===== src/rtl/vga_draw_pkg.sv =====
// Shared types and default geometry for the VGA pixel-draw arbiter.
package vga_draw_pkg;

  typedef enum logic [1:0] {
    ARB   = 2'd0,
    CLEAR = 2'd1,
    DONE  = 2'd2
  } state_e;

  localparam int SCREEN_W_DEF = 320;
  localparam int SCREEN_H_DEF = 240;
  localparam int X_W_DEF      = 9;
  localparam int Y_W_DEF      = 8;
  localparam int COLOR_W_DEF  = 3;

endpackage


===== src/rtl/vga_draw_arbiter_rr.sv =====
// Combinational round-robin picker: scans from the channel after ptr_i, wrapping at NUM_CH.
module rr_arbiter #(
  parameter int NUM_CH = 2,
  parameter int IDX_W  = $clog2(NUM_CH)
) (
  input  logic [NUM_CH-1:0] req_i,
  input  logic [IDX_W-1:0]  ptr_i,
  output logic [NUM_CH-1:0] grant_o,
  output logic [IDX_W-1:0]  idx_o,
  output logic              valid_o
);

  int c;

  always_comb begin
    // NOTE: every output gets a default before the loop, so no latch is inferred.
    grant_o = '0;
    idx_o   = '0;
    valid_o = 1'b0;
    c       = 0;
    for (int k = 1; k <= NUM_CH; k++) begin
      c = int'(ptr_i) + k;
      if (c >= NUM_CH) c = c - NUM_CH;
      if (!valid_o && req_i[c[IDX_W-1:0]]) begin
        valid_o                 = 1'b1;
        grant_o[c[IDX_W-1:0]]   = 1'b1;
        idx_o                   = c[IDX_W-1:0];
      end
    end
  end

endmodule


===== src/rtl/vga_draw_arbiter.sv =====
// Multiplexes NUM_CH pixel writers and a full-screen fill onto one VGA write port.
// Define DRAW_BOUNDS_CHECK_EN to suppress plotting of off-screen granted pixels.
module vga_draw_arbiter
  import vga_draw_pkg::*;
#(
  parameter int NUM_CH   = 2,
  parameter int X_W      = X_W_DEF,
  parameter int Y_W      = Y_W_DEF,
  parameter int COLOR_W  = COLOR_W_DEF,
  parameter int SCREEN_W = SCREEN_W_DEF,
  parameter int SCREEN_H = SCREEN_H_DEF
) (
  input  logic                      clock,
  input  logic                      resetn,
  input  logic [NUM_CH-1:0]         req,
  input  logic [NUM_CH*X_W-1:0]     x_in,
  input  logic [NUM_CH*Y_W-1:0]     y_in,
  input  logic [NUM_CH*COLOR_W-1:0] color_in,
  output logic [NUM_CH-1:0]         grant,
  input  logic                      clear_start,
  input  logic [COLOR_W-1:0]        clear_color,
  output logic                      clear_busy,
  output logic                      clear_done,
  output logic                      plot,
  output logic [X_W-1:0]            x,
  output logic [Y_W-1:0]            y,
  output logic [COLOR_W-1:0]        colour
);

  localparam int IDX_W = $clog2(NUM_CH);

  state_e               state_q, state_d;
  logic [IDX_W-1:0]     ptr_q, ptr_d;
  logic                 plot_q, plot_d;
  logic [X_W-1:0]       x_q, x_d;
  logic [Y_W-1:0]       y_q, y_d;
  logic [COLOR_W-1:0]   col_q, col_d;
  logic                 busy_q, busy_d;
  logic                 done_q, done_d;
  logic [X_W-1:0]       cnt_x_q, cnt_x_d;
  logic [Y_W-1:0]       cnt_y_q, cnt_y_d;
  logic [COLOR_W-1:0]   fill_col_q, fill_col_d;

  logic [NUM_CH-1:0]    arb_req;
  logic [NUM_CH-1:0]    gnt;
  logic [IDX_W-1:0]     gnt_idx;
  logic                 gnt_valid;
  logic [X_W-1:0]       x_sel;
  logic [Y_W-1:0]       y_sel;
  logic [COLOR_W-1:0]   col_sel;

  // Requests are only visible to the picker in ARB when no fill is being accepted.
  assign arb_req = (state_q == ARB && !clear_start) ? req : '0;

  rr_arbiter #(.NUM_CH(NUM_CH), .IDX_W(IDX_W)) u_rr (
    .req_i   (arb_req),
    .ptr_i   (ptr_q),
    .grant_o (gnt),
    .idx_o   (gnt_idx),
    .valid_o (gnt_valid)
  );

  always_comb begin
    x_sel   = '0;
    y_sel   = '0;
    col_sel = '0;
    for (int i = 0; i < NUM_CH; i++) begin
      if (gnt[i]) begin
        x_sel   = x_in[i*X_W +: X_W];
        y_sel   = y_in[i*Y_W +: Y_W];
        col_sel = color_in[i*COLOR_W +: COLOR_W];
      end
    end
  end

`ifdef DRAW_BOUNDS_CHECK_EN
  logic in_bounds;
  assign in_bounds = (32'(x_sel) < SCREEN_W) && (32'(y_sel) < SCREEN_H);
`endif

  always_comb begin
    state_d    = state_q;
    ptr_d      = ptr_q;
    plot_d     = 1'b0;
    x_d        = x_q;
    y_d        = y_q;
    col_d      = col_q;
    busy_d     = busy_q;
    done_d     = 1'b0;
    cnt_x_d    = cnt_x_q;
    cnt_y_d    = cnt_y_q;
    fill_col_d = fill_col_q;
    unique case (state_q)
      ARB: begin
        if (clear_start) begin
          state_d    = CLEAR;
          fill_col_d = clear_color;
          busy_d     = 1'b1;
          cnt_x_d    = '0;
          cnt_y_d    = '0;
        end else if (gnt_valid) begin
          ptr_d = gnt_idx;
          x_d   = x_sel;
          y_d   = y_sel;
          col_d = col_sel;
`ifdef DRAW_BOUNDS_CHECK_EN
          plot_d = in_bounds;
`else
          plot_d = 1'b1;
`endif
        end
      end
      CLEAR: begin
        plot_d = 1'b1;
        x_d    = cnt_x_q;
        y_d    = cnt_y_q;
        col_d  = fill_col_q;
        if (cnt_x_q == X_W'(SCREEN_W - 1)) begin
          cnt_x_d = '0;
          if (cnt_y_q == Y_W'(SCREEN_H - 1)) begin
            cnt_y_d = '0;
            state_d = DONE;
            busy_d  = 1'b0;
            done_d  = 1'b1;
          end else begin
            cnt_y_d = cnt_y_q + 1'b1;
          end
        end else begin
          cnt_x_d = cnt_x_q + 1'b1;
        end
      end
      DONE:    state_d = ARB;
      default: state_d = ARB;
    endcase
  end

  always_ff @(posedge clock or negedge resetn) begin
    if (!resetn) begin
      state_q    <= ARB;
      ptr_q      <= IDX_W'(NUM_CH - 1);
      plot_q     <= 1'b0;
      x_q        <= '0;
      y_q        <= '0;
      col_q      <= '0;
      busy_q     <= 1'b0;
      done_q     <= 1'b0;
      cnt_x_q    <= '0;
      cnt_y_q    <= '0;
      fill_col_q <= '0;
    end else begin
      // NOTE: state registers use non-blocking assignment so all flops update together.
      state_q    <= state_d;
      ptr_q      <= ptr_d;
      plot_q     <= plot_d;
      x_q        <= x_d;
      y_q        <= y_d;
      col_q      <= col_d;
      busy_q     <= busy_d;
      done_q     <= done_d;
      cnt_x_q    <= cnt_x_d;
      cnt_y_q    <= cnt_y_d;
      fill_col_q <= fill_col_d;
    end
  end

  assign grant      = gnt;
  assign plot       = plot_q;
  assign x          = x_q;
  assign y          = y_q;
  assign colour     = col_q;
  assign clear_busy = busy_q;
  assign clear_done = done_q;

endmodule

===== config.mk =====
export PLATFORM = ihp-sg13g2
export DESIGN_NAME = vga_draw_arbiter
export DESIGN_NICKNAME = d
export VERILOG_FILES = /design/src/rtl/vga_draw_pkg.sv /design/src/rtl/vga_draw_arbiter_rr.sv /design/src/rtl/vga_draw_arbiter.sv
export SDC_FILE = /design/constraint.sdc
export NUM_CORES = 1
export LEC_CHECK = 0
export BUFFER_PORTS_ARGS = -buffer_cell sg13g2_buf_4
export CAP_MARGIN = 10
export CORE_ASPECT_RATIO = 1.1
export CORE_MARGIN = 20
export CORE_UTILIZATION = 45
export CTS_CLUSTER_SIZE = 5
export DETAILED_ROUTE_END_ITERATION = 8
export PLACE_DENSITY = 0.73
export REMOVE_ABC_BUFFERS = 1
export SETUP_SLACK_MARGIN = 0.15
export SLEW_MARGIN = 20
export SYNTH_ARGS = -nofsm -noshare
export SYNTH_HDL_FRONTEND = slang
export SYNTH_HIERARCHICAL = 1
export SYNTH_SLANG_ARGS = --single-unit

===== constraint.sdc =====
create_clock -name clock -period 1.8 [get_ports clock]
set_clock_uncertainty 0.1 [all_clocks]
set_input_delay 0.54 -clock clock [delete_from_list [all_inputs] [get_ports clock]]
set_output_delay 0.54 -clock clock [all_outputs]
set_load 0.01 [all_outputs]

# ---- Word level (Yosys, flattened, before mapping)
# Cells that the tools add are included.
# W data, S select, Z words.
dict set report op_classes {
  bitwise 2
  magnitude_cmp 6
  addsub 6
  eq_ne 8
  reduce_logical 15
  muxes 53
}
# cell count
set op_table {}
lappend op_table {{$mux W8} 7}
lappend op_table {{$mux W9} 6}
lappend op_table {{$pmux W9 S2} 2}
lappend op_table {{$pmux W8 S2} 2}
lappend op_table {{$mux W1} 20}
lappend op_table {{$mux W2} 6}
lappend op_table {{$mux W3} 4}
lappend op_table {{$reduce_and A3 Y1} 4}
lappend op_table {{$ne A2 B2 Y1 const B} 5}
lappend op_table {{$add A9 B1 Y9 const B} 1}
lappend op_table {{$eq A9 B9 Y1 const B} 1}
lappend op_table {{$add A8 B1 Y8 const B} 1}
lappend op_table {{$eq A8 B8 Y1 const B} 1}
lappend op_table {{$pmux W3 S2} 1}
lappend op_table {{$logic_and A1 B1 Y1} 4}
lappend op_table {{$lt A1 B2 Y1 const B} 2}
lappend op_table {{$pmux W1 S2} 2}
lappend op_table {{$pmux W2 S2} 1}
lappend op_table {{$reduce_and A2 Y1} 2}
lappend op_table {{$reduce_and A4 Y1} 1}
lappend op_table {{$add A1 B2 Y3 const B} 1}
lappend op_table {{$ge A3 B2 Y1 const B} 1}
lappend op_table {{$add A1 B1 Y2 const B} 1}
lappend op_table {{$demux W1 S1} 2}
lappend op_table {{other kinds (9)} 12}
dict set report word_totals {
  in_bits 48
  ff_bits 46
  out_inout_bits 25
  word_cells 101
}

# ---- Logic depth before layout (Yosys ltp)
# Gate-level depths: netlist of the first run.
dict set report logic_depth {
  depth_word 15
  ltp_mapped 12
  ltp_nobuf 8
}

# ---- Modules after synthesis
# The synthesis of the first run kept the hierarchy.
# module area_each_um2 instances seq_area_each_um2 cells_per_inst
set modules_own_cells {}
lappend modules_own_cells {vga_draw_arbiter 4644.2 1 2253.5 279}
lappend modules_own_cells {rr_arbiter 49.0 1 0.0 6}

# ---- Worst setup path before layout of the first run
# No wires, ideal clock.
dict set report synth_path {
  kind {input to register}
  start {input port clear_start}
  end {register y_q[4] (netlist: y[4])}
  path_slack_ns -0.082
  t_required_ns 1.578
  cell_stages 12
  t_arrival_ns 1.660
  n_path_buf 4
  setup_time_ns 0.122
  cell_sequence {buf_2 -> nor3_1 -> and2_1 -> inv_1 -> a21oi_1 -> buf_1 -> buf_1 -> buf_1 -> nor2b_1 -> a221oi_1 -> a21oi_1 -> mux2_1}
}
dict set report synth_via {
  word_cells_on_any_way 22
  cone_classes {eq/ne (2); mux (14); bitwise (1); reduce/logical (5)}
}
# element line
set synth_lines {}
lappend synth_lines {{from (decl)} vga_draw_arbiter.sv:20} ;# input logic clear_start,
lappend synth_lines {{$logic_not A1 Y1 (*)} vga_draw_arbiter.sv:53} ;# assign arb_req = (state_q == ARB && !clear_start) ? req : '0;
lappend synth_lines {{$logic_and A1 B1 Y1 (*)} vga_draw_arbiter.sv:53}
lappend synth_lines {{$mux W2 (*)} vga_draw_arbiter.sv:53}
lappend synth_lines {{net arb_req[1]} vga_draw_arbiter.sv:44} ;# logic [NUM_CH-1:0] arb_req;
lappend synth_lines {{$mux W1 (not written as such) (2 in series)} vga_draw_arbiter_rr.sv:24} ;# if (!valid_o && req_i[c[IDX_W-1:0]]) begin
lappend synth_lines {{$mux W1} vga_draw_arbiter_rr.sv:24}
lappend synth_lines {{$logic_not A1 Y1} vga_draw_arbiter_rr.sv:24}
lappend synth_lines {{$logic_and A1 B1 Y1} vga_draw_arbiter_rr.sv:24}
lappend synth_lines {{$mux W2 (*)} vga_draw_arbiter_rr.sv:24}
lappend synth_lines {{net grant[1]} vga_draw_arbiter.sv:19} ;# output logic [NUM_CH-1:0] grant,
lappend synth_lines {{$mux W8 (*)} vga_draw_arbiter.sv:68} ;# if (gnt[i]) begin
lappend synth_lines {{$mux W8 (*)} vga_draw_arbiter.sv:101} ;# end else if (gnt_valid) begin
lappend synth_lines {{$mux W8 (*)} vga_draw_arbiter.sv:95} ;# if (clear_start) begin
lappend synth_lines {{$pmux W8 S2 (*)} vga_draw_arbiter.sv:93} ;# unique case (state_q)
lappend synth_lines {{to (signal assigned)} vga_draw_arbiter.sv:156} ;# y_q <= y_d;
lappend synth_lines {{to (decl)} vga_draw_arbiter.sv:36} ;# logic [Y_W-1:0] y_q, y_d;
# Mark *: on every way through the listed nets, which the timed path passes. The rest lies on a longest branch. The select of a mux whose other input is x is not followed.
# A chain may end at the register's enable or synchronous reset.

# ---- Worst setup path in the final report of the first run
dict set report layout_path {
  start {input port clear_start}
  end {output port grant[1]}
}
dict set report layout_via {
  elab_chain_cells 9
  word_cells_on_any_way 13
  cone_classes {mux (8); bitwise (1); reduce/logical (4)}
}
# element line
set layout_rtl {}
lappend layout_rtl {{$logic_not A1 Y1 (*)} vga_draw_arbiter.sv:53}
lappend layout_rtl {{$logic_and A1 B1 Y1 (*)} vga_draw_arbiter.sv:53}
lappend layout_rtl {{$mux W2 (*)} vga_draw_arbiter.sv:53}
lappend layout_rtl {{net arb_req[1]} vga_draw_arbiter.sv:44}
lappend layout_rtl {{$mux W1 (not written as such) (2 in series)} vga_draw_arbiter_rr.sv:24}
lappend layout_rtl {{$mux W1} vga_draw_arbiter_rr.sv:24}
lappend layout_rtl {{$logic_not A1 Y1} vga_draw_arbiter_rr.sv:24}
lappend layout_rtl {{$logic_and A1 B1 Y1} vga_draw_arbiter_rr.sv:24}
lappend layout_rtl {{$mux W2 (*)} vga_draw_arbiter_rr.sv:24}
lappend layout_rtl {{to (decl)} vga_draw_arbiter.sv:19}
# Marks and branches as above.

==> impl_metrics.prom, run 1 <==
# TYPE chip_impl_metric gauge
chip_impl_metric{name="timing.slew.headroom",unit="%"} 85.4
chip_impl_info{name="topRoutingLayerUsed",value="Metal4"} 1
chip_impl_metric{name="synthDistinctLibCells",unit=""} 28
chip_impl_metric{name="cellLeakagePower",unit="nW"} 271
chip_impl_metric{name="area_taken_by_multi_input_logic_gates",unit="sq mm"} 0.00220
chip_impl_info{name="cts_tree",value="done"} 1
chip_impl_metric{name="internal",unit="mW"} 2.00
chip_impl_metric{name="area_of_the_core",unit="sq mm"} 0.00990
chip_impl_metric{name="finalMaxSlewViolations",unit=""} 0
chip_impl_metric{name="pins_over_their_fanout_limit",unit=""} 0
chip_impl_metric{name="route.layer.metal2.wl",unit="microns"} 5930
chip_impl_info{name="r2r_path_end",value="y[6]"} 1
chip_impl_info{name="synth_area_leaders",value="sg13g2_dfrbpq_1 48%, sg13g2_mux2_1 9.7%, sg13g2_a21oi_1 4.3%"} 1
chip_impl_metric{name="place_inst",unit=""} 374
chip_impl_metric{name="crit_buf_inv",unit=""} 4
chip_impl_metric{name="number_of_hold_repair_buffers_added_at_the_cts_stage",unit=""} 0
chip_impl_metric{name="r2r_cells",unit=""} 12
chip_impl_metric{name="start_util",unit="%"} 47.4
chip_impl_metric{name="die_area",unit="sq mm"} 0.0202
chip_impl_metric{name="route.metal3.wl",unit="microns"} 4450
chip_impl_metric{name="antenna_found_initial",unit=""} 0
chip_impl_metric{name="synth_area_per_cell",unit="sq um"} 16.5
chip_impl_metric{name="cts.sinks",unit=""} 46
chip_impl_info{name="critical_path.most_common_cell",value="sg13g2_buf_8"} 1
chip_impl_info{name="critical_path.cell_chain",value="buf_16 > nor3_2 > and2_2 > inv_2 > a21oi_2 > buf_8 > buf_8"} 1
chip_impl_metric{name="wl_per_cell",unit="microns"} 27.2
chip_impl_metric{name="total_switching_power",unit="mW"} 0.494
chip_impl_metric{name="first_global_vias",unit=""} 2610
chip_impl_metric{name="drive_gt1_share",unit="%"} 27.7
chip_impl_metric{name="num-fill-cells",unit=""} 512
chip_impl_metric{name="cts_buffers",unit=""} 9
chip_impl_metric{name="placed_area",unit="sq mm"} 0.00597
chip_impl_metric{name="crit_required",unit="ns"} 1.16
chip_impl_metric{name="power.share.switching",unit="%"} 19.8
chip_impl_metric{name="chipHeight",unit="microns"} 147
chip_impl_metric{name="finished_core_util",unit="%"} 64.2
chip_impl_metric{name="timing.final.hold_violations",unit=""} 0
chip_impl_metric{name="fin_setup_tns",unit="ns"} 0
chip_impl_info{name="ctsRootBufferMaster",value="sg13g2_buf_4"} 1
chip_impl_metric{name="finalWeightedCongestion",unit=""} 0.538
chip_impl_metric{name="synth_top_cell_area_share",unit="%"} 48.0
chip_impl_metric{name="post-route-worst-setup-slack",unit="ns"} 0.0543
chip_impl_metric{name="slowest_delay",unit="ns"} 0.14
chip_impl_metric{name="maxCapViolCount",unit=""} 0
chip_impl_metric{name="sequential_cell_area",unit="sq mm"} 0.00225
chip_impl_metric{name="ys_seq_area_share",unit="%"} 48.0
chip_impl_metric{name="synth_cells",unit=""} 285
chip_impl_info{name="run_status",value="completed"} 1
chip_impl_info{name="timing.hold.worst.start",value="ptr_q"} 1
chip_impl_info{name="setup.worst_path.start_class",value="input pin"} 1
chip_impl_metric{name="nets",unit=""} 438
chip_impl_metric{name="worstMarginPinSlew",unit="ns"} 0.366
chip_impl_metric{name="wl_metal4",unit="microns"} 212
chip_impl_metric{name="post-dp-hpwl",unit="microns"} 8320
chip_impl_info{name="synth_ff_type",value="sg13g2_dfrbpq_1"} 1
chip_impl_info{name="cpLargestDelayFamily",value="buffers and inverters"} 1
chip_impl_metric{name="max_freq",unit="GHz"} 0.573
chip_impl_info{name="cp_slowest_cell",value="sg13g2_and2_2"} 1
chip_impl_info{name="synth_largest_area_cell",value="sg13g2_dfrbpq_1"} 1
chip_impl_metric{name="share_seq_of_total_power",unit="%"} 66.2
chip_impl_metric{name="h-tree-depth",unit=""} 3
chip_impl_metric{name="gr-usage-all-layers",unit="%"} 7.29
chip_impl_metric{name="p_per_area",unit="mW/mm^2"} 393
chip_impl_info{name="setup.worst_path.class",value="in2out"} 1
chip_impl_metric{name="worstPathMaxFanout",unit=""} 3
chip_impl_metric{name="post-route-period-util",unit="%"} 97.0
chip_impl_metric{name="vdd_ir_drop_max",unit="mV"} 3.47
chip_impl_metric{name="maximum_number_of_pins_on_one_net_before_global_route_repair",unit=""} 9
chip_impl_metric{name="combPwrFrac",unit="%"} 17.2
chip_impl_metric{name="wl",unit="microns"} 10600
chip_impl_metric{name="postSynthRegisterBits",unit=""} 46
chip_impl_metric{name="reg2reg_setup_slack",unit="ns"} 0.30
chip_impl_metric{name="clock_network_fraction_of_design_power",unit="%"} 16.6
chip_impl_metric{name="setup_viol",unit=""} 0
chip_impl_metric{name="overflow",unit=""} 0
chip_impl_info{name="synth.most_common_cell",value="sg13g2_dfrbpq_1"} 1
chip_impl_metric{name="global_route_wire_length_before_repair",unit="microns"} 16800
chip_impl_metric{name="yosys_warnings",unit=""} 4
chip_impl_metric{name="later_pin_clock_latency_in_the_skew_report",unit="ns"} 0.23
chip_impl_info{name="post_synth_most_frequent_cells",value="46 x sg13g2_dfrbpq_1, 25 x sg13g2_mux2_1, 22 x sg13g2_a21oi_1, 22 x sg13g2_nor2b_1"} 1
chip_impl_metric{name="rows",unit=""} 27
chip_impl_metric{name="vias",unit=""} 2432
chip_impl_metric{name="initialDrtViolationCount",unit=""} 162
chip_impl_metric{name="clk_pin_slew",unit="ns"} 0.05
chip_impl_metric{name="worst_hold_path.num_cells",unit=""} 2
chip_impl_metric{name="drt_first_pass_iters",unit=""} 4
chip_impl_metric{name="clock_path_buffers",unit=""} 2
chip_impl_metric{name="critical_path_arrival",unit="ns"} 1.11
chip_impl_metric{name="num_tap_cells",unit=""} 0
chip_impl_metric{name="instances_no_fill",unit=""} 390
chip_impl_metric{name="insertedDiodeCount",unit=""} 0
chip_impl_info{name="rsz_0062_raised_after_global_routing",value="true"} 1
chip_impl_metric{name="syn-cell-area",unit="sq mm"} 0.00469
chip_impl_metric{name="period_needed",unit="ns"} 1.75
chip_impl_metric{name="place_ws",unit="ns"} -0.0709
chip_impl_metric{name="die_x",unit="microns"} 137
chip_impl_metric{name="via_per_inst",unit=""} 6.24
chip_impl_info{name="origin_of_the_critical_flop_to_flop_path",value="state_q[0]"} 1
chip_impl_metric{name="ios",unit=""} 73
chip_impl_info{name="worstHoldPathType",value="reg2reg"} 1
chip_impl_info{name="min_delay_worst_endpoint",value="ptr_q"} 1
chip_impl_metric{name="area_growth_syn_to_layout",unit="%"} 35.4
chip_impl_metric{name="layout.cell_area.non_filler",unit="sq mm"} 0.00635
chip_impl_metric{name="post-route-drc-count",unit=""} 0
chip_impl_metric{name="ant_nets",unit=""} 0
chip_impl_metric{name="numPortBuffers",unit=""} 72
chip_impl_info{name="endpoint_kind",value="output pin"} 1
stage by stage:
step / hold slack, ns / power [mW]
after floorplan: 0.163 / 1.86
after global placement: 0.174 / 2.08
after detailed placement: 0.183 / 2.10
after CTS: 0.192 / 2.51
after global routing: 0.213 / 2.60
final: 0.200 / 2.50
cell usage in the layout (no fill, tap or decap), types with 5 or more instances in the layout:
| cell | instances |
|---|---|
| sg13g2_nand3_1 | 14 |
| sg13g2_a22oi_1 | 18 |
| sg13g2_o21ai_1 | 17 |
| sg13g2_mux2_1 | 25 |
| sg13g2_dfrbpq_1 | 46 |
| sg13g2_buf_1 | 28 |
| sg13g2_a21oi_1 | 21 |
| sg13g2_a221oi_1 | 9 |
| sg13g2_buf_8 | 12 |
| sg13g2_nand2b_1 | 5 |
| sg13g2_nor3_1 | 5 |
| sg13g2_inv_1 | 16 |
| sg13g2_nand2_1 | 18 |
| sg13g2_nor2_1 | 14 |
| sg13g2_buf_4 | 80 |
| sg13g2_nor2b_1 | 19 |
| sg13g2_nand4_1 | 9 |
metal layers:
layer	up-vias	global-route usage, %
Metal5	-	0
Metal4	0	0
Metal3	54	11.0
Metal2	1108	19.3
Metal1	1270	-
power by group through the flow:
stage / Combinational, mW / Clock [mW] / Sequential [mW]
finish: 0.429 / 0.414 / 1.65
detailed placement: 0.429 / 0 / 1.67
global route: 0.473 / 0.457 / 1.67
floorplan: 0.200 / 0 / 1.66
global placement: 0.416 / 0 / 1.67
CTS: 0.431 / 0.422 / 1.65
registers in the layout, summed over array words and instances, names as in the netlist, 2 cells and up:
register	flops
fill_col_q	3
cnt_x_q	9
state_q	2
colour	3
x	9
y	8
cnt_y_q	8
worst register-to-register path, stage by stage, from the launching register on:
cell	delay (ns)
sg13g2_dfrbpq_1	0.22
sg13g2_nor3_2	0.11
sg13g2_and2_2	0.14
sg13g2_inv_2	0.03
sg13g2_a21oi_2	0.08
sg13g2_buf_1	0.09
sg13g2_buf_2	0.08
sg13g2_buf_8	0.09
sg13g2_buf_8	0.08
sg13g2_nor2b_1	0.03
sg13g2_a221oi_1	0.14
sg13g2_a21oi_1	0.07
sg13g2_mux2_1	0.13
final cells by class:
class / count / share of cell area [%]
Clock buffer: 9 / 2.06
Inverter: 15 / 1.31
Clock inverter: 2 / 0.171
Sequential cell: 46 / 35.5
Multi-Input combinational cell: 202 / 34.7
Timing Repair Buffer: 116 / 26.3
worst max path at each step:
| stage | end | depth (start not counted) | start | slack (ns) |
|---|---|---|---|---|
| 2_1_floorplan | x[6] | 8 | clear_start | -0.53 |
| 3_3_place_gp | grant[1] | 7 | clear_start | -0.02 |
| 3_5_place_dp | y[6] | 11 | clear_start | -0.07 |
| 4_1_cts | grant[1] | 7 | clear_start | 0.06 |
| 5_1_grt | grant[1] | 7 | clear_start | 0.01 |
| 6_report | grant[1] | 7 | clear_start | 0.05 |
kinds of logic (layout without fill, tap and decap cells):
| family | Yosys count | count (layout) | synth area share (%) |
|---|---|---|---|
| XOR/XNOR | 1 | 1 | 0.309 |
| AND/OR/NAND/NOR | 107 | 107 | 21.1 |
| AO/OA/AOI/OAI | 69 | 69 | 15.3 |
| flip-flops | 46 | 46 | 48.0 |
| multiplexers | 25 | 25 | 9.67 |
| buffers and inverters | 37 | 142 | 5.64 |
repair_timing:
action,CTS,global route
setup buffers,2,3
endpoints found under the setup margin,2,12
pin swaps,1,7
gates resized for setup,8,18
Note: power is estimated with default switching activity, not from simulation.
==> inputs of run 2 (changes only) <==
Settings changed: CORE_MARGIN 20 to default, PLACE_DENSITY 0.73 to 0.74, RECOVER_POWER from default to 25, SYNTH_HIERARCHICAL 1 to default.
==> run 2 against run 1 <==
Clock-buffer cell count is the same. Total power grew 3.2%. Synthesized cell count shrank 11%. Via count shrank 10%. Maximum frequency grew 8.3%. Setup slack gained 0.13 ns. Final cell count shrank 11%. Sequential share of layout area grew 5.2 points. Sequential power is essentially flat. Largest cell class unchanged.
==> impl_metrics.prom, run 2 <==
# TYPE chip_impl_metric gauge
chip_impl_metric{name="instances_no_fill",unit=""} 347
chip_impl_metric{name="later_pin_clock_latency_in_the_skew_report",unit="ns"} 0.22
chip_impl_metric{name="clk_pin_slew",unit="ns"} 0.04
chip_impl_info{name="synth_ff_type",value="sg13g2_dfrbpq_1"} 1
chip_impl_metric{name="cts_buffers",unit=""} 9
chip_impl_metric{name="r2r_cells",unit=""} 4
chip_impl_metric{name="slowest_delay",unit="ns"} 0.18
chip_impl_metric{name="wl_per_cell",unit="microns"} 26.9
chip_impl_metric{name="total_switching_power",unit="mW"} 0.533
chip_impl_info{name="setup.worst_path.start_class",value="input pin"} 1
chip_impl_info{name="layout.cells.most_common",value="sg13g2_buf_4"} 1
chip_impl_metric{name="timing.slew.headroom",unit="%"} 84.7
chip_impl_metric{name="period_needed",unit="ns"} 1.61
chip_impl_metric{name="yosys_warnings",unit=""} 1
chip_impl_info{name="cts_tree",value="done"} 1
chip_impl_metric{name="post-route-period-util",unit="%"} 89.6
chip_impl_metric{name="global_route_wire_length_before_repair",unit="microns"} 14800
chip_impl_info{name="origin_of_the_critical_flop_to_flop_path",value="cnt_y_q[0]"} 1
chip_impl_info{name="worstHoldPathType",value="reg2reg"} 1
chip_impl_metric{name="worst-path-stages",unit=""} 4
chip_impl_metric{name="ios",unit=""} 73
chip_impl_metric{name="clock_network_fraction_of_design_power",unit="%"} 15.4
chip_impl_metric{name="vdd_ir_drop_max",unit="mV"} 5.06
chip_impl_metric{name="post-dp-hpwl",unit="microns"} 7580
chip_impl_info{name="cpLargestDelayFamily",value="simple AND/OR/NAND/NOR gates"} 1
chip_impl_metric{name="chipHeight",unit="microns"} 137
chip_impl_metric{name="cts.sinks",unit=""} 46
chip_impl_metric{name="synth_cells",unit=""} 253
chip_impl_metric{name="h-tree-depth",unit=""} 3
chip_impl_metric{name="area_of_the_core",unit="sq mm"} 0.00910
chip_impl_metric{name="die_x",unit="microns"} 128
chip_impl_metric{name="vias",unit=""} 2177
chip_impl_metric{name="drive_gt1_share",unit="%"} 25.9
chip_impl_metric{name="power.share.switching",unit="%"} 20.7
chip_impl_metric{name="pins_over_their_fanout_limit",unit=""} 0
chip_impl_metric{name="cellLeakagePower",unit="nW"} 259
chip_impl_metric{name="crit_required",unit="ns"} 1.16
chip_impl_metric{name="timing.final.hold_violations",unit=""} 0
chip_impl_metric{name="internal",unit="mW"} 2.05
chip_impl_metric{name="worstPathMaxFanout",unit=""} 5
chip_impl_info{name="critPathLaunch",value="clear_start"} 1
chip_impl_metric{name="synth_top_cell_area_share",unit="%"} 52.5
chip_impl_metric{name="synth_area_per_cell",unit="sq um"} 17.0
chip_impl_metric{name="first_global_vias",unit=""} 2279
chip_impl_metric{name="numPortBuffers",unit=""} 72
chip_impl_metric{name="route.layer.metal2.wl",unit="microns"} 5150
chip_impl_info{name="post_synth_most_frequent_cells",value="46 x sg13g2_dfrbpq_1, 33 x sg13g2_inv_1, 25 x sg13g2_o21ai_1"} 1
chip_impl_metric{name="maxCapViolCount",unit=""} 0
chip_impl_metric{name="insertedDiodeCount",unit=""} 0
chip_impl_metric{name="num_tap_cells",unit=""} 0
chip_impl_info{name="synth_largest_area_cell",value="sg13g2_dfrbpq_1"} 1
chip_impl_metric{name="via_per_inst",unit=""} 6.27
chip_impl_metric{name="ant_nets",unit=""} 0
chip_impl_metric{name="critical_path_arrival",unit="ns"} 0.97
chip_impl_metric{name="area_growth_syn_to_layout",unit="%"} 28.9
chip_impl_metric{name="synthDistinctLibCells",unit=""} 31
chip_impl_metric{name="drt_first_pass_iters",unit=""} 4
chip_impl_metric{name="syn-cell-area",unit="sq mm"} 0.00430
chip_impl_metric{name="antenna_found_initial",unit=""} 0
chip_impl_info{name="endpoint_kind",value="output pin"} 1
chip_impl_metric{name="wl_metal4",unit="microns"} 337
chip_impl_metric{name="rows",unit=""} 26
chip_impl_info{name="ctsRootBufferMaster",value="sg13g2_buf_4"} 1
chip_impl_metric{name="worstMarginPinSlew",unit="ns"} 0.384
chip_impl_metric{name="route.metal3.wl",unit="microns"} 3860
chip_impl_info{name="setup.worst_path.class",value="in2out"} 1
chip_impl_info{name="topRoutingLayerUsed",value="Metal4"} 1
chip_impl_info{name="rsz_0062_raised_after_global_routing",value="false"} 1
chip_impl_metric{name="wl",unit="microns"} 9340
chip_impl_metric{name="post-route-drc-count",unit=""} 0
chip_impl_info{name="critical_path.cell_chain",value="buf_8 > nor3_2 > and3_2 > buf_8"} 1
chip_impl_metric{name="post-cts-setup-buffers",unit=""} 0
chip_impl_metric{name="finalMaxSlewViolations",unit=""} 0
chip_impl_metric{name="p_per_area",unit="mW/mm^2"} 465
chip_impl_info{name="most_frequent_cells_in_the_layout",value="78 x sg13g2_buf_4, 46 x sg13g2_dfrbpq_1, 35 x sg13g2_inv_1"} 1
chip_impl_info{name="synth_area_leaders",value="sg13g2_dfrbpq_1 52%, sg13g2_a221oi_1 6.8%, sg13g2_o21ai_1 5.3%"} 1
chip_impl_metric{name="die_area",unit="sq mm"} 0.0176
chip_impl_metric{name="overflow",unit=""} 0
chip_impl_metric{name="share_seq_of_total_power",unit="%"} 65.3
chip_impl_metric{name="maximum_number_of_pins_on_one_net_before_global_route_repair",unit=""} 9
chip_impl_metric{name="fin_setup_tns",unit="ns"} 0
chip_impl_metric{name="nets",unit=""} 395
chip_impl_metric{name="place_inst",unit=""} 336
chip_impl_metric{name="gr-usage-all-layers",unit="%"} 7.50
chip_impl_info{name="timing.hold.worst.start",value="clear_busy"} 1
chip_impl_metric{name="crit_buf_inv",unit=""} 2
chip_impl_info{name="synth.most_common_cell",value="sg13g2_dfrbpq_1"} 1
chip_impl_metric{name="ys_seq_area_share",unit="%"} 52.5
chip_impl_metric{name="finalWeightedCongestion",unit=""} 0.462
chip_impl_info{name="critical_path.most_common_cell",value="sg13g2_buf_8"} 1
chip_impl_metric{name="worst_hold_path.num_cells",unit=""} 2
chip_impl_metric{name="postSynthRegisterBits",unit=""} 46
chip_impl_info{name="cp_slowest_cell",value="sg13g2_and3_2"} 1
chip_impl_info{name="run_status",value="completed"} 1
chip_impl_metric{name="initialDrtViolationCount",unit=""} 174
chip_impl_metric{name="start_util",unit="%"} 47.2
chip_impl_metric{name="setup_viol",unit=""} 0
chip_impl_metric{name="clock_path_buffers",unit=""} 2
chip_impl_metric{name="number_of_hold_repair_buffers_added_at_the_cts_stage",unit=""} 0
chip_impl_metric{name="max_freq",unit="GHz"} 0.620
chip_impl_metric{name="combPwrFrac",unit="%"} 19.2
[run 2: cell types whose count changed after synthesis, sizes merged, moves of 4 or more]
cell / delta
a221oi: +11
inv: +18
nand3: +4
a21oi: -15
nand2: -9
a22oi: -12
nor2b: -20
nor3: -5
and2: +12
buf: -9
o21ai: +8
nor4: +4
mux2: -20
[run 2: power groups by stage]
stage,combinational (mW),sequential [mW],clock (mW)
2_1_floorplan,0.247,1.69,0
3_3_place_gp,0.487,1.70,0
3_5_place_dp,0.497,1.70,0
4_1_cts,0.501,1.69,0.409
5_1_grt,0.555,1.70,0.448
6_report,0.496,1.68,0.398
[run 2: final cells by class]
cell class | count | area (sq um)
Clock inverter | 2 | 10.9
Timing Repair Buffer | 96 | 1240
Multi-Input combinational cell | 161 | 1730
Fill cell | 503 | 3570
Sequential cell | 46 | 2250
Inverter | 33 | 180
Clock buffer | 9 | 131
[run 2: path summary, 6_finish.rpt]
kind | endpoint | slack, ns
setup reg to reg | state_q[0] | 0.40
min in group asynchronous | cnt_y_q[1] | 0.57
max in group asynchronous | x[0] | 0.73
hold / removal | clear_busy | 0.20
hold reg to reg | clear_busy | 0.20
setup / recovery | grant[1] | 0.19
[run 2: kinds of logic (layout without fill, tap and decap cells)]
family                 count (synthesis)  after routing  synth area share [%]
AND/OR/NAND/NOR                       93             93                  21.2
AO/OA/AOI/OAI                         59             59                  15.3
flip-flops                            46             46                  52.5
buffers and inverters                 46            140                  7.52
multiplexers                           5              5                  2.11
XOR/XNOR                               4              4                  1.35
[run 2: worst reg2reg max path: stages (launching register included)]
cell	delay (ns)
sg13g2_dfrbpq_1	0.26
sg13g2_and4_2	0.25
sg13g2_nand4_1	0.36
sg13g2_nor4_2	0.22
sg13g2_a21oi_1	0.10
[run 2: what timing repair did]
| item | CTS | global route |
|---|---|---|
| pin swaps | 0 | 3 |
| setup endpoints to repair | 2 | 2 |
| gates resized for setup | 1 | 2 |
[run 2: routing by layer]
layer | global-route usage [%] | vias up
Metal5 | 0 | -
Metal1 | - | 1131
Metal4 | 0.206 | 0
Metal3 | 10.8 | 55
Metal2 | 19.9 | 991
[run 2: through the flow]
stage	total power, mW	area (sq um)	hold WS, ns	util [%]	setup slack [ns]
6_report	2.58	5540	0.201	60.8	0.188
5_1_grt	2.70	5540	0.218	60.8	0.155
4_1_cts	2.60	5530	0.201	60.7	0.159
3_5_place_dp	2.20	5380	0.191	59.1	0.0590
3_3_place_gp	2.18	5380	0.183	59.1	0.111
2_1_floorplan	1.94	4150	0.179	-	0.0907
==> inputs of run 3 (changes only) <==
Settings changed: CORE_UTILIZATION 45 to 35, PLACE_DENSITY 0.74 to default.
==> run 3 against run 2 <==
Die area increased by 21%. Hold slack improved by 0.0020 ns. Setup slack improved by 0.00082 ns. Combinational power increased by 2%. Clock power rose by 3%. Sequential share of layout area decreased by 0.29 points. First-iteration DRC count up 2.9%. Highest routed layer unchanged.
==> impl_metrics.prom, run 3 (synthesized netlist as in run 2, its figures left out) <==
# TYPE chip_impl_metric gauge
chip_impl_metric{name="num_tap_cells",unit=""} 0
chip_impl_metric{name="ant_nets",unit=""} 0
chip_impl_metric{name="die_area",unit="sq mm"} 0.0213
chip_impl_metric{name="fin_setup_tns",unit="ns"} 0
chip_impl_metric{name="start_util",unit="%"} 36.0
chip_impl_metric{name="via_per_inst",unit=""} 6.10
chip_impl_metric{name="ios",unit=""} 73
chip_impl_metric{name="p_per_area",unit="mW/mm^2"} 465
chip_impl_metric{name="crit_required",unit="ns"} 1.16
chip_impl_metric{name="area_growth_syn_to_layout",unit="%"} 29.9
chip_impl_info{name="critical_path.cell_chain",value="buf_4 > nor3_2 > and3_2 > buf_8"} 1
chip_impl_metric{name="worstPathMaxFanout",unit=""} 5
chip_impl_info{name="cpLargestDelayFamily",value="simple AND/OR/NAND/NOR gates"} 1
chip_impl_metric{name="maximum_number_of_pins_on_one_net_before_global_route_repair",unit=""} 9
chip_impl_metric{name="slowest_delay",unit="ns"} 0.17
chip_impl_metric{name="cellLeakagePower",unit="nW"} 431
chip_impl_metric{name="maxCapViolCount",unit=""} 0
chip_impl_info{name="worstHoldPathType",value="reg2reg"} 1
chip_impl_metric{name="finalMaxSlewViolations",unit=""} 0
chip_impl_metric{name="max_freq",unit="GHz"} 0.621
chip_impl_info{name="run_status",value="completed"} 1
chip_impl_metric{name="die_x",unit="microns"} 141
chip_impl_metric{name="place_inst",unit=""} 339
chip_impl_metric{name="later_pin_clock_latency_in_the_skew_report",unit="ns"} 0.23
chip_impl_metric{name="placed_area",unit="sq mm"} 0.00543
chip_impl_metric{name="h-tree-depth",unit=""} 3
chip_impl_metric{name="worstMarginPinSlew",unit="ns"} 0.391
chip_impl_metric{name="numPortBuffers",unit=""} 72
chip_impl_metric{name="nets",unit=""} 398
chip_impl_metric{name="wl_metal4",unit="microns"} 192
chip_impl_metric{name="route.layer.metal2.wl",unit="microns"} 5190
chip_impl_info{name="rsz_0062_raised_after_global_routing",value="false"} 1
chip_impl_metric{name="clock_path_buffers",unit=""} 2
chip_impl_info{name="setup.worst_path.start_class",value="input pin"} 1
chip_impl_metric{name="vdd_ir_drop_max",unit="mV"} 5.97
chip_impl_metric{name="setup_viol",unit=""} 0
chip_impl_metric{name="critical_path_arrival",unit="ns"} 0.97
chip_impl_info{name="ctsRootBufferMaster",value="sg13g2_buf_4"} 1
chip_impl_metric{name="wl_per_cell",unit="microns"} 26.5
chip_impl_metric{name="global_route_wire_length_before_repair",unit="microns"} 14700
chip_impl_info{name="cp_slowest_cell",value="sg13g2_and3_2"} 1
chip_impl_metric{name="cts.sinks",unit=""} 46
chip_impl_metric{name="pins_over_their_fanout_limit",unit=""} 0
chip_impl_metric{name="timing.slew.headroom",unit="%"} 84.4
chip_impl_info{name="most_frequent_cells_in_the_layout",value="79 x sg13g2_buf_4, 46 x sg13g2_dfrbpq_1, 35 x sg13g2_inv_1"} 1
chip_impl_metric{name="post-dp-hpwl",unit="microns"} 7550
chip_impl_metric{name="chipHeight",unit="microns"} 151
chip_impl_metric{name="crit_buf_inv",unit=""} 2
chip_impl_metric{name="rows",unit=""} 30
chip_impl_metric{name="vias",unit=""} 2135
chip_impl_info{name="layout.cells.most_common",value="sg13g2_buf_4"} 1
chip_impl_metric{name="area_of_the_core",unit="sq mm"} 0.0119
chip_impl_metric{name="insertedDiodeCount",unit=""} 0
chip_impl_metric{name="finalWeightedCongestion",unit=""} 0.450
chip_impl_metric{name="layout.cell_area.non_filler",unit="sq mm"} 0.00558
chip_impl_info{name="endpoint_kind",value="output pin"} 1
chip_impl_metric{name="gr-usage-all-layers",unit="%"} 6.16
chip_impl_metric{name="instances_no_fill",unit=""} 350
chip_impl_metric{name="antenna_found_initial",unit=""} 0
chip_impl_metric{name="clk_pin_slew",unit="ns"} 0.04
chip_impl_metric{name="cts_buffers",unit=""} 9
chip_impl_metric{name="first_global_vias",unit=""} 2265
chip_impl_metric{name="route.metal3.wl",unit="microns"} 3880
chip_impl_info{name="setup.worst_path.class",value="in2out"} 1
chip_impl_info{name="cts_tree",value="done"} 1
chip_impl_metric{name="drive_gt1_share",unit="%"} 25.4
chip_impl_metric{name="drt_first_pass_iters",unit=""} 4
chip_impl_metric{name="wl",unit="microns"} 9270
chip_impl_metric{name="finalPower",unit="mW"} 2.60
chip_impl_metric{name="period_needed",unit="ns"} 1.61
chip_impl_metric{name="post-route-period-util",unit="%"} 89.5
chip_impl_metric{name="post-route-drc-count",unit=""} 0
chip_impl_metric{name="number_of_hold_repair_buffers_added_at_the_cts_stage",unit=""} 0
chip_impl_metric{name="overflow",unit=""} 0
chip_impl_metric{name="timing.final.hold_violations",unit=""} 0
chip_impl_metric{name="post-cts-setup-buffers",unit=""} 0
chip_impl_metric{name="initialDrtViolationCount",unit=""} 179
[run 3: worst paths after layout]
check	start	to	depth (start not counted)	slack, ns
max	clear_start	grant[1]	4	0.19
min	x[1]	x[1]	2	0.20
max reg2reg	cnt_y_q[0]	state_q[0]	4	0.44
min in group asynchronous	resetn	x[1]	1	0.44
max in group asynchronous	resetn	cnt_y_q[5]	3	0.60
min reg2reg	x[1]	x[1]	2	0.20
[run 3: what timing repair did]
action | CTS | global route
endpoints found under the hold margin | 0 | 0
resized for setup | 1 | 1
setup endpoints to repair | 2 | 2
pin swaps | 0 | 3
[run 3: per-stage QoR]
stage / hold WS (ns) / utilization [%] / setup WS, ns
floorplan: 0.179 / - / 0.0907
global placement: 0.185 / 45.6 / 0.122
detailed placement: 0.194 / 45.6 / 0.0529
CTS: 0.204 / 46.8 / 0.165
global route: 0.216 / 46.8 / 0.155
finish: 0.203 / 46.8 / 0.189
[run 3: worst reg2reg max path: cells and delay by family (launching register included)]
kind	cells	stage delay, ns
AND/OR/NAND/NOR	3	0.79
flip-flops	1	0.25
AO/OA/AOI/OAI	1	0.09
[run 3: layer usage]
metal | global-route usage [%] | up-vias | share of wire [%]
Metal3 | 9.12 | 45 | 42
Metal4 | 0 | 0 | 2.1
Metal1 | - | 1132 | -
Metal2 | 16.3 | 958 | 56
Metal5 | 0 | - | 0
[run 3: power by group]
part | internal (mW) | switching (mW)
combinational | 0.279 | 0.225
sequential | 1.58 | 0.104
clock | 0.187 | 0.221
[run 3: layout make-up]
cell class | count | area [sq um]
repair buffers | 99 | 1280
clock inverters | 2 | 10.9
flip-flops and latches | 46 | 2250
clock buffers | 9 | 131
fillers | 722 | 6340
multi-input cells | 161 | 1730
inverters | 33 | 180
